File: config.mk
export PLATFORM = asap7
export DESIGN_NAME = acq_framer
export DESIGN_NICKNAME = d
export VERILOG_FILES = /design/src/rtl/acq_pkg.sv /design/src/rtl/sample_packer.sv /design/src/rtl/acq_framer.sv
export SDC_FILE = /design/constraint.sdc
export NUM_CORES = 1
export LEC_CHECK = 0
export BUFFER_PORTS_ARGS = -buffer_cell BUFx2_ASAP7_75t_R
export CAP_MARGIN = 25
export CORE_ASPECT_RATIO = 1.1
export CORE_MARGIN = 2
export CORE_UTILIZATION = 40
export CORNER = TC
export DETAILED_ROUTE_END_ITERATION = 16
export SLEW_MARGIN = 20
export SYNTH_ARGS = -nofsm -noshare
export SYNTH_HDL_FRONTEND = slang
export SYNTH_HIERARCHICAL = 1
export SYNTH_MINIMUM_KEEP_SIZE = 0
export SYNTH_SLANG_ARGS = --single-unit
export TNS_END_PERCENT = 5
File: constraint.sdc
# times in ps, capacitances in fF
create_clock -name i_clk_sys -period 535 [get_ports i_clk_sys]
set_input_delay 53.5 -clock i_clk_sys [delete_from_list [all_inputs] [get_ports i_clk_sys]]
set_output_delay 53.5 -clock i_clk_sys [all_outputs]
set_load 2 [all_outputs]
File: src/rtl/acq_pkg.sv
// Shared types and constants for the acquisition framer.
package acq_pkg;

  // Default first header word.
  localparam logic [15:0] HDR_SYNC_DEF = 16'hA55A;

  // Header is sync word, sequence number, length.
  localparam int unsigned HDR_WORDS = 3;

  typedef enum logic [2:0] {
    StIdle,
    StHdr,
    StDelay,
    StCapture,
    StTrail
  } acq_state_e;

  // Frame checksum accumulation, wraps mod 2^16.
  function automatic logic [15:0] csum_add(input logic [15:0] acc, input logic [15:0] word);
    return acc + word;
  endfunction

endpackage

File: src/rtl/sample_packer.sv
// Pairs consecutive samples into one word: first sample low byte, second high byte.
module sample_packer #(
  parameter int unsigned DataW = 8
) (
  input  logic                 i_clk_sys,
  input  logic                 i_rst,
  input  logic                 i_clear,
  input  logic                 i_valid,
  input  logic [DataW-1:0]     i_data,
  input  logic                 i_flush,
  output logic                 o_pending,
  output logic                 o_word_valid,
  output logic [2*DataW-1:0]   o_word
);

  logic               pending_q, pending_d;
  logic [DataW-1:0]   low_q, low_d;
  logic               word_valid_q, word_valid_d;
  logic [2*DataW-1:0] word_q, word_d;

  // Next-state: collect low half, complete on second sample or on flush.
  always_comb begin
    pending_d    = pending_q;
    low_d        = low_q;
    word_d       = word_q;
    word_valid_d = 1'b0;
    if (i_clear) begin
      pending_d = 1'b0;
      low_d     = '0;
    end else if (i_valid) begin
      if (!pending_q) begin
        low_d     = i_data;
        pending_d = 1'b1;
      end else begin
        word_d       = {i_data, low_q};
        word_valid_d = 1'b1;
        pending_d    = 1'b0;
      end
    end else if (i_flush && pending_q) begin
      // Odd sample count: pad the missing high half with zero.
      word_d       = {{DataW{1'b0}}, low_q};
      word_valid_d = 1'b1;
      pending_d    = 1'b0;
    end
  end

  // State registers with synchronous reset.
  always_ff @(posedge i_clk_sys) begin
    if (i_rst) begin
      pending_q    <= 1'b0;
      low_q        <= '0;
      word_valid_q <= 1'b0;
      word_q       <= '0;
    end else begin
      pending_q    <= pending_d;
      low_q        <= low_d;
      word_valid_q <= word_valid_d;
      word_q       <= word_d;
    end
  end

  assign o_pending    = pending_q;
  assign o_word_valid = word_valid_q;
  assign o_word       = word_q;

endmodule

File: src/rtl/acq_framer.sv
// Acquisition framer: delay, capture and pack ADC samples into a header/data/trailer frame.
module acq_framer
  import acq_pkg::*;
#(
  parameter int unsigned AD_W     = 8,
  parameter logic [15:0] HDR_SYNC = HDR_SYNC_DEF
) (
  input  logic            i_clk_sys,
  input  logic            i_rst,
  input  logic            i_start,
  input  logic            i_abort,
  input  logic [15:0]     i_delay,
  input  logic [15:0]     i_len,
  input  logic            i_ad_valid,
  input  logic [AD_W-1:0] i_ad_data,
  input  logic            i_full,
  output logic            o_wr,
  output logic [15:0]     o_wr_data,
  output logic            o_busy,
  output logic            o_done,
  output logic            o_overflow
);

  localparam logic [1:0] HdrLast = 2'(HDR_WORDS - 1);

  acq_state_e  state_q, state_d;
  logic [15:0] seq_q, seq_d;
  logic [15:0] len_q, len_d;
  logic [15:0] dly_q, dly_d;
  logic [15:0] cnt_q, cnt_d;
  logic [1:0]  hdr_idx_q, hdr_idx_d;
  logic [15:0] csum_q, csum_d;
  logic        trail_sent_q, trail_sent_d;
  logic        wr_q, wr_d;
  logic [15:0] wr_data_q, wr_data_d;
  logic        done_q, done_d;
  logic        ovf_q, ovf_d;

  logic        pk_valid, pk_flush, pk_clear;
  logic        pk_pending, pk_word_valid;
  logic [15:0] pk_word;
  logic [15:0] hdr_word;

  sample_packer #(
    .DataW (AD_W)
  ) u_packer (
    .i_clk_sys    (i_clk_sys),
    .i_rst        (i_rst),
    .i_clear      (pk_clear),
    .i_valid      (pk_valid),
    .i_data       (i_ad_data),
    .i_flush      (pk_flush),
    .o_pending    (pk_pending),
    .o_word_valid (pk_word_valid),
    .o_word       (pk_word)
  );

  // Header word select.
  always_comb begin
    hdr_word = HDR_SYNC;
    case (hdr_idx_q)
      2'd1:    hdr_word = seq_q;
      2'd2:    hdr_word = len_q;
      default: hdr_word = HDR_SYNC;
    endcase
  end

  // FSM next-state, counters, checksum and write-port control.
  always_comb begin
    state_d      = state_q;
    seq_d        = seq_q;
    len_d        = len_q;
    dly_d        = dly_q;
    cnt_d        = cnt_q;
    hdr_idx_d    = hdr_idx_q;
    csum_d       = csum_q;
    trail_sent_d = trail_sent_q;
    wr_d         = 1'b0;
    wr_data_d    = wr_data_q;
    done_d       = 1'b0;
    ovf_d        = ovf_q;
    pk_valid     = 1'b0;
    pk_flush     = 1'b0;
    pk_clear     = 1'b0;

    unique case (state_q)
      StIdle: begin
        if (i_start) begin
          len_d        = i_len;
          dly_d        = i_delay;
          cnt_d        = i_len;
          ovf_d        = 1'b0;
          csum_d       = '0;
          hdr_idx_d    = '0;
          trail_sent_d = 1'b0;
          pk_clear     = 1'b1;
          state_d      = StHdr;
        end
      end
      StHdr: begin
        // Samples arriving here are ignored; header stalls on full.
        if (!i_full) begin
          wr_d      = 1'b1;
          wr_data_d = hdr_word;
          if (hdr_idx_q == HdrLast) begin
            state_d = (dly_q == '0) ? StCapture : StDelay;
          end else begin
            hdr_idx_d = hdr_idx_q + 2'd1;
          end
        end
      end
      StDelay: begin
        if (i_ad_valid) begin
          dly_d = dly_q - 16'd1;
          if (dly_q == 16'd1) state_d = StCapture;
        end
      end
      StCapture: begin
        if (i_ad_valid && (cnt_q != '0)) begin
          pk_valid = 1'b1;
          cnt_d    = cnt_q - 16'd1;
        end
        // ADC is never stalled: a word that meets a full FIFO is dropped.
        if (pk_word_valid) begin
          if (!i_full) begin
            wr_d      = 1'b1;
            wr_data_d = pk_word;
            csum_d    = csum_add(csum_q, pk_word);
          end else begin
            ovf_d = 1'b1;
          end
        end
        if (cnt_q == '0) begin
          if (pk_pending) begin
            pk_flush = 1'b1;
          end else if (!pk_word_valid) begin
            state_d = StTrail;
          end
        end
      end
      StTrail: begin
        // Done pulses one cycle after the trailer write, as busy falls.
        if (trail_sent_q) begin
          done_d  = 1'b1;
          seq_d   = seq_q + 16'd1;
          state_d = StIdle;
        end else if (!i_full) begin
          wr_d         = 1'b1;
          wr_data_d    = csum_q;
          trail_sent_d = 1'b1;
        end
      end
      default: state_d = StIdle;
    endcase

    // Abort overrides everything in a busy cycle, including a coincident start.
    if ((state_q != StIdle) && i_abort) begin
      state_d  = StIdle;
      seq_d    = seq_q;
      wr_d     = 1'b0;
      done_d   = 1'b0;
      ovf_d    = ovf_q;
      pk_valid = 1'b0;
      pk_flush = 1'b0;
      pk_clear = 1'b1;
    end
  end

  // State registers with synchronous reset.
  always_ff @(posedge i_clk_sys) begin
    if (i_rst) begin
      state_q      <= StIdle;
      seq_q        <= '0;
      len_q        <= '0;
      dly_q        <= '0;
      cnt_q        <= '0;
      hdr_idx_q    <= '0;
      csum_q       <= '0;
      trail_sent_q <= 1'b0;
      wr_q         <= 1'b0;
      wr_data_q    <= '0;
      done_q       <= 1'b0;
      ovf_q        <= 1'b0;
    end else begin
      state_q      <= state_d;
      seq_q        <= seq_d;
      len_q        <= len_d;
      dly_q        <= dly_d;
      cnt_q        <= cnt_d;
      hdr_idx_q    <= hdr_idx_d;
      csum_q       <= csum_d;
      trail_sent_q <= trail_sent_d;
      wr_q         <= wr_d;
      wr_data_q    <= wr_data_d;
      done_q       <= done_d;
      ovf_q        <= ovf_d;
    end
  end

  assign o_wr       = wr_q;
  assign o_wr_data  = wr_data_q;
  assign o_busy     = (state_q != StIdle);
  assign o_done     = done_q;
  assign o_overflow = ovf_q;

endmodule

Word level (Yosys, flattened, before mapping)
Cells that the tools add are included.
{"block": "word_totals", "ff_bits": 131}
{"block": "op_classes", "addsub": 5, "n_mux": 61, "eq_ne": 24, "bitwise": 4, "n_reduce_logical": 29}
{"operator": "$mux 16", "n": 15}
{"operator": "$pmux 16 s2", "n": 4}
{"operator": "$pmux 16 s3", "n": 1}
{"operator": "$logic_not 16->1", "n": 2}
{"operator": "$sub 16x1->16 const B", "n": 2}
{"operator": "$ne 2x2->1 const B", "n": 15}
{"operator": "$mux 3", "n": 9}
{"operator": "$mux 1", "n": 24}
{"operator": "$add 16x1->16 const B", "n": 1}
{"operator": "$add 16x16->16", "n": 1}
{"operator": "$eq 16x1->1 const B", "n": 1}
{"operator": "$reduce_bool 16->1", "n": 1}
{"operator": "$pmux 3 s5", "n": 1}
{"operator": "$reduce_and 3->1", "n": 4}
{"operator": "$reduce_bool 2->1", "n": 5}
{"operator": "$reduce_and 9->1", "n": 1}
{"operator": "$reduce_and 4->1", "n": 2}
{"operator": "$eq 3x2->1 const B", "n": 2}
{"operator": "$mux 2", "n": 3}
{"operator": "$reduce_and 2->1", "n": 3}
{"operator": "$reduce_and 6->1", "n": 1}
{"operator": "$reduce_bool 3->1", "n": 2}
{"operator": "$reduce_and 5->1", "n": 1}
{"operator": "$ne 2x1->1 const B", "n": 2}
{"operator": "13 further kinds", "n": 20}

Depth between registers and ports, before layout
{"block": "logic_depth", "depth_word": 7, "depth_mapped": 10, "mapped_depth_nobuf": 10}

Hierarchy
The synthesis kept the hierarchy.
{"module": "acq_framer", "instances": 1, "area_per_inst_um2": 99.450, "cells_per_inst": 814}
{"module": "sample_packer", "instances": 1, "area_per_inst_um2": 14.842, "cells_per_inst": 97}

Least setup slack after synthesis
No wires, ideal clock.
{"block": "synth_timing", "kind": "register to register", "from": "reg state_q[1]", "to": "reg seq_q[15]", "arrival_ps": 409.0, "setup_ps": 14.9, "path_stages_with_launch": 11, "required_ps": 520.1, "path_slack_ps": 111.1, "path_cell_list": "DFFHQNx1 > BUFx6f > NAND2x2 > OR5x1 > BUFx3 > OR4x1 > OR4x1 > OR4x1 > OR3x1 > XOR2x2 > AND2x4"}
{"block": "synth_via", "elab_chain_cells": 4, "elab_cells_between_ends": 5, "cone_classes": "eq/ne (1); bitwise (1); reduce/logical (3)"}
{"item": "start, declared", "line": "acq_framer.sv:26", "rtl": "acq_state_e state_q, state_d;"}
{"item": "start signal, assigned", "line": "acq_framer.sv:172", "rtl": "state_q <= StIdle;"}
{"item": "start signal, assigned", "line": "acq_framer.sv:185", "rtl": "state_q <= state_d;"}
{"item": "$reduce_bool 3->1", "line": "acq_framer.sv:157", "rtl": "if ((state_q != StIdle) && i_abort) begin"}
{"item": "$logic_and 1x1->1", "line": "acq_framer.sv:157"}
{"item": "$not 1->1 (no line)"}
{"item": "$reduce_and 3->1 (no line) *"}
{"item": "end signal, assigned", "line": "acq_framer.sv:186", "rtl": "seq_q <= seq_d;"}
{"item": "end, declared", "line": "acq_framer.sv:27", "rtl": "logic [15:0] seq_q, seq_d;"}
Every way passes the cells marked *; elsewhere a longest branch is shown, timed or not.
A chain may end at the register's enable or synchronous reset.

Worst setup path in the final report
{"block": "layout_timing", "from": "reg state_q[0]", "to": "reg seq_q[15]"}
Same word-level chain as after synthesis.

==> metrics list <==
* Most frequently used flop master after synthesis: DFFHQNx1_ASAP7_75t_R
- Max stage delay cell, worst path: DFFHQNx1_ASAP7_75t_R
- I/O pins: 66
- The filler cells instantiated in the layout total 1452.
- Initial Util: 0.406
* Number of buffers on the longest clock path: 2
- In this run the register-to-register setup slack is 91 ps.
- For this block, the routed nets add up to 2630 µm of wire.
* Peak supply drop: 3.09 mV
* Share of post-route cells with drive strength above 1: 0.344
- Worst flop-to-flop path startpoint: state_q[0]$_SDFFE_PP0P_
* Synthesized cell area: 114 µm²
* Number of clock sinks: 131
- Data arrival, critical path: 514 ps
* Result of the run: completed
* Remaining antenna violation count after routing: 0
* Final slew viol count: 0
- At the worst endpoint, the required time is 606 ps.
- The die covers 437 µm².
- Setup crit start kind: flop
* Type of element capturing the critical path: flop
- TritonCTS buffer count: 17
* Setup total negative slack: 0 ps
- Post-layout minimum cycle time: 444 ps
- Cell internal power dissipation: 761 µW
- The critical path in this run is classified as reg -> reg.
* Pwr dens: 9150 nW/µm²
- Switching Power: 398 µW
- Counting flops with an async set or reset pin after synthesis yields a share of 0.
- From bottom edge to top edge, the die measures 21.7 µm.
- The number of global-route vias before repair was 7667.
- WL per Instance: 2.36 µm
- Critical path origin: state_q[0]$_SDFFE_PP0P_
- In this run, distinct cell masters in the synthesized netlist total 45.
* RR Endpoint: seq_q[15]$_SDFFE_PP0P_
- Net count after synthesis: 958
- Synthesized flop and latch total: 131
- Final hold analysis gives a worst-case slack of 6.02 ps.
- The signal on the critical path passes through NAND2x2, OR5x1, OR4x1, OR4x1, OR4x1, OR3x1, XOR2x2, AND2x4.
* Endpoint of the most critical setup path: seq_q[15]$_SDFFE_PP0P_
- For this block, wires on M2 add up to 1070 µm.
- The core region is 281 µm².
- Final weighted congestion of routability-driven global placement: 0.574
* CP most frequent cell: OR4x1_ASAP7_75t_R
- Clock share of power: 0.273
- The later pin in the worst-skew pair is clocked with a latency of 88 ps.
- The final number of hold-violating endpoints came to 0.
- Hold Path Stages: 3
- Count of input and output buffers: 65
* Highest net fanout along the worst path: 8
- TritonCTS built the clock tree.
- Die X: 20.1 µm
- Detailed router's first-iteration violation count: 256
- Once the clock tree was built, the setup fixing pass inserted 0 buffers.
* Biggest area consumer among synthesized cells: DFFHQNx1_ASAP7_75t_R
- On the critical path the largest part of the delay comes from simple AND/OR/NAND/NOR gates.
* Number of diodes added for antenna fixing: 0
* Avg Synthesized Cell Area: 0.125 µm²
- For this run, the register share of the synthesized area comes to 0.334.
- Ranked by total cell area, the synthesized netlist is headed by DFFHQNx1_ASAP7_75t_R 33%, OA211x2_ASAP7_75t_R 5.4%, AO21x1_ASAP7_75t_R 5.0%.
- Worst slew pin tran: 225 ps
- Part of the cycle the worst path needs: 0.830
- Across all layers, the routed design uses 8561 vias.
- In this design, the stage delay of the slowest critical-path cell is 81 ps.
- Root buffer selected by CTS: BUFx4_ASAP7_75t_R
* YS warnings: 33
* HPWL after detailed placement: 1940 µm
* Total of endpoints with negative setup slack in the final report: 0
* First-pass GRT wire length: 4080 µm
* Largest net degree at the start of global routing: 62
* Share of Yosys cell area claimed by the top area cell type: 0.334
- For this run the aggregate overflow at the end of global routing stands at 0.
- Max-cap violations in this run came to 0.
- Clock skew on the completed layout was measured at 9.49 ps.
- The first TritonRoute pass finished after 4 iterations.
* Number of rows created at floorplan: 65
- CTS built an H-tree with a depth of 4.
* Area growth from synthesis to layout: 10.8%
- For this run, the total global-route usage over all layers was measured as 0.0714.
* Clock-pin slew on the worst setup and hold paths: 16 ps
- Cell depth of the worst flop-to-flop path: 8
- Fraction of power consumed by combinational cells: 0.376
* Unrepaired setup endpoints after global routing: no
- Logic depth of the worst path, buffers included: 8
- Number of remaining DRC errors: 0
- Together, buffers and inverters on the worst path number 0.
- M3 layer wire length in the routed design: 1330 µm
- Maximum clock frequency: 2.25 GHz
- Hold/Removal Path Class: in -> reg
* Drt via density: 7.67
- Of the total power, the share spent switching nets is 0.344.
* Post-CTS sizing: 0
- Detail Route M4 WL: 175 µm
* Max_slew headroom: 0.298
- Flop pwr share: 0.351
- Post-synthesis cell count: 911
- Post-layout nets: 1023
- Static leakage: 0.117 µW
==> cell usage in the layout (no fill, tap or decap), types with 12 or more instances in the layout <==
master and count:
BUFx2_ASAP7_75t_R 90, AO32x1_ASAP7_75t_R 31, AND4x1_ASAP7_75t_R 19, AND2x2_ASAP7_75t_R 63
DFFHQNx1_ASAP7_75t_R 131, OAI21x1_ASAP7_75t_R 24, AND3x1_ASAP7_75t_R 50, INVx1_ASAP7_75t_R 95
NOR2x1_ASAP7_75t_R 51, OA21x2_ASAP7_75t_R 28, OR3x1_ASAP7_75t_R 30, AOI211x1_ASAP7_75t_R 14
AO221x1_ASAP7_75t_R 21, AOI21x1_ASAP7_75t_R 15, OA211x2_ASAP7_75t_R 53, OR2x2_ASAP7_75t_R 12
BUFx10_ASAP7_75t_R 18, AO21x1_ASAP7_75t_R 65, NAND2x1_ASAP7_75t_R 55, XNOR2x2_ASAP7_75t_R 18
==> cells by family after synthesis <==
family	count (synthesis)	share of synthesized area
XOR/XNOR	26	0.0365
adder cells (fa/ha/maj)	5	0.00638
flip-flops	131	0.334
buffers and inverters	150	0.0737
AO/OA/AOI/OAI	291	0.301
AND/OR/NAND/NOR	308	0.248
==> sequential cells by signal, summed over array words and instances, names as in the netlist <==
signal                 count
cnt_q                     16
csum_q                    16
dly_q                     16
len_q                     16
o_wr_data                 16
seq_q                     16
u_packer/o_word           16
u_packer/low_q             8
state_q                    3
hdr_idx_q                  2
o_done                     1
o_overflow                 1
o_wr                       1
trail_sent_q               1
u_packer/o_pending         1
u_packer/o_word_valid      1
==> per-layer routing <==
| layer | GRT usage | vias up | share of wire |
|---|---|---|---|
| M6 | 0 | 0 | 0 |
| M3 | 0.145 | 409 | 0.50 |
| M7 | 0 | - | 0 |
| M2 | 0.163 | 4703 | 0.41 |
| M4 | 0.0208 | 54 | 0.067 |
| M5 | 0.0165 | 0 | 0.023 |
| M1 | - | 3395 | - |
==> metrics by stage <==
| stage | power [µW] | instances | util | instance area (µm²) | worst slack, ps |
|---|---|---|---|---|---|
| global route | 1200 | 1116 | 0.450 | 127 | 81.3 |
| finish | 1160 | 1116 | 0.450 | 127 | 91.1 |
| global placement | 849 | 1064 | 0.425 | 120 | 95.6 |
| detailed placement | 849 | 1064 | 0.425 | 120 | 91.5 |
| CTS | 1160 | 1103 | 0.447 | 126 | 92.9 |
| floorplan | 799 | 911 | - | 114 | 111 |
==> layout make-up <==
cell class	instances	area (µm²)	share of cell area
clock inverters	5	0.437	0.00345
well taps	130	3.79	0.0299
flip-flops and latches	131	38.2	0.302
inverters	97	4.27	0.0337
clock buffers	24	4.91	0.0388
multi-input cells	630	67.7	0.534
repair buffers	99	7.38	0.0582
==> Yosys cell counts, drive strengths merged, types with 19 or more instances <==
master	instances
AND2	64
AND3	50
AND4	19
AO21	65
AO22	19
AO221	21
AO32	31
BUF	53
DFFHQN	131
INV	97
NAND2	58
NOR2	52
OA21	28
OA211	53
OAI21	24
OR3	30
==> power groups by stage <==
stage / logic [µW] / clock network, µW / registers (µW)
2_1_floorplan: 394 / 0 / 404
3_5_place_dp: 433 / 0 / 417
3_3_place_gp: 432 / 0 / 417
4_1_cts: 435 / 319 / 408
6_report: 436 / 316 / 407
5_1_grt: 459 / 330 / 410
==> tightest hold or removal path: stages <==
cell and delay (ps):
BUFx2_ASAP7_75t_R 15, BUFx2_ASAP7_75t_R 19, AO22x2_ASAP7_75t_R 21
==> worst min-delay path by stage <==
stage,slack (ps),startpoint,to
2_1_floorplan,56,u_packer/o_word[0]$_SDFFE_PP0P_,u_packer/o_word[0]$_SDFFE_PP0P_
3_3_place_gp,59,u_packer/o_word[1]$_SDFFE_PP0P_,u_packer/o_word[1]$_SDFFE_PP0P_
3_5_place_dp,58,u_packer/o_word[3]$_SDFFE_PP0P_,u_packer/o_word[3]$_SDFFE_PP0P_
4_1_cts,0.2,i_len[5],len_q[5]$_SDFFE_PP0P_
5_1_grt,0.6,i_ad_data[6],u_packer/o_word[14]$_SDFFE_PP0P_
6_report,6,i_ad_data[6],u_packer/o_word[14]$_SDFFE_PP0P_
==> repair_timing <==
item                                    CTS  global route
hold buffers                             10            13
endpoints found under the hold margin    11            13
endpoints found under the setup margin    0             0
No activity file was read; power rests on OpenSTA's default activity.
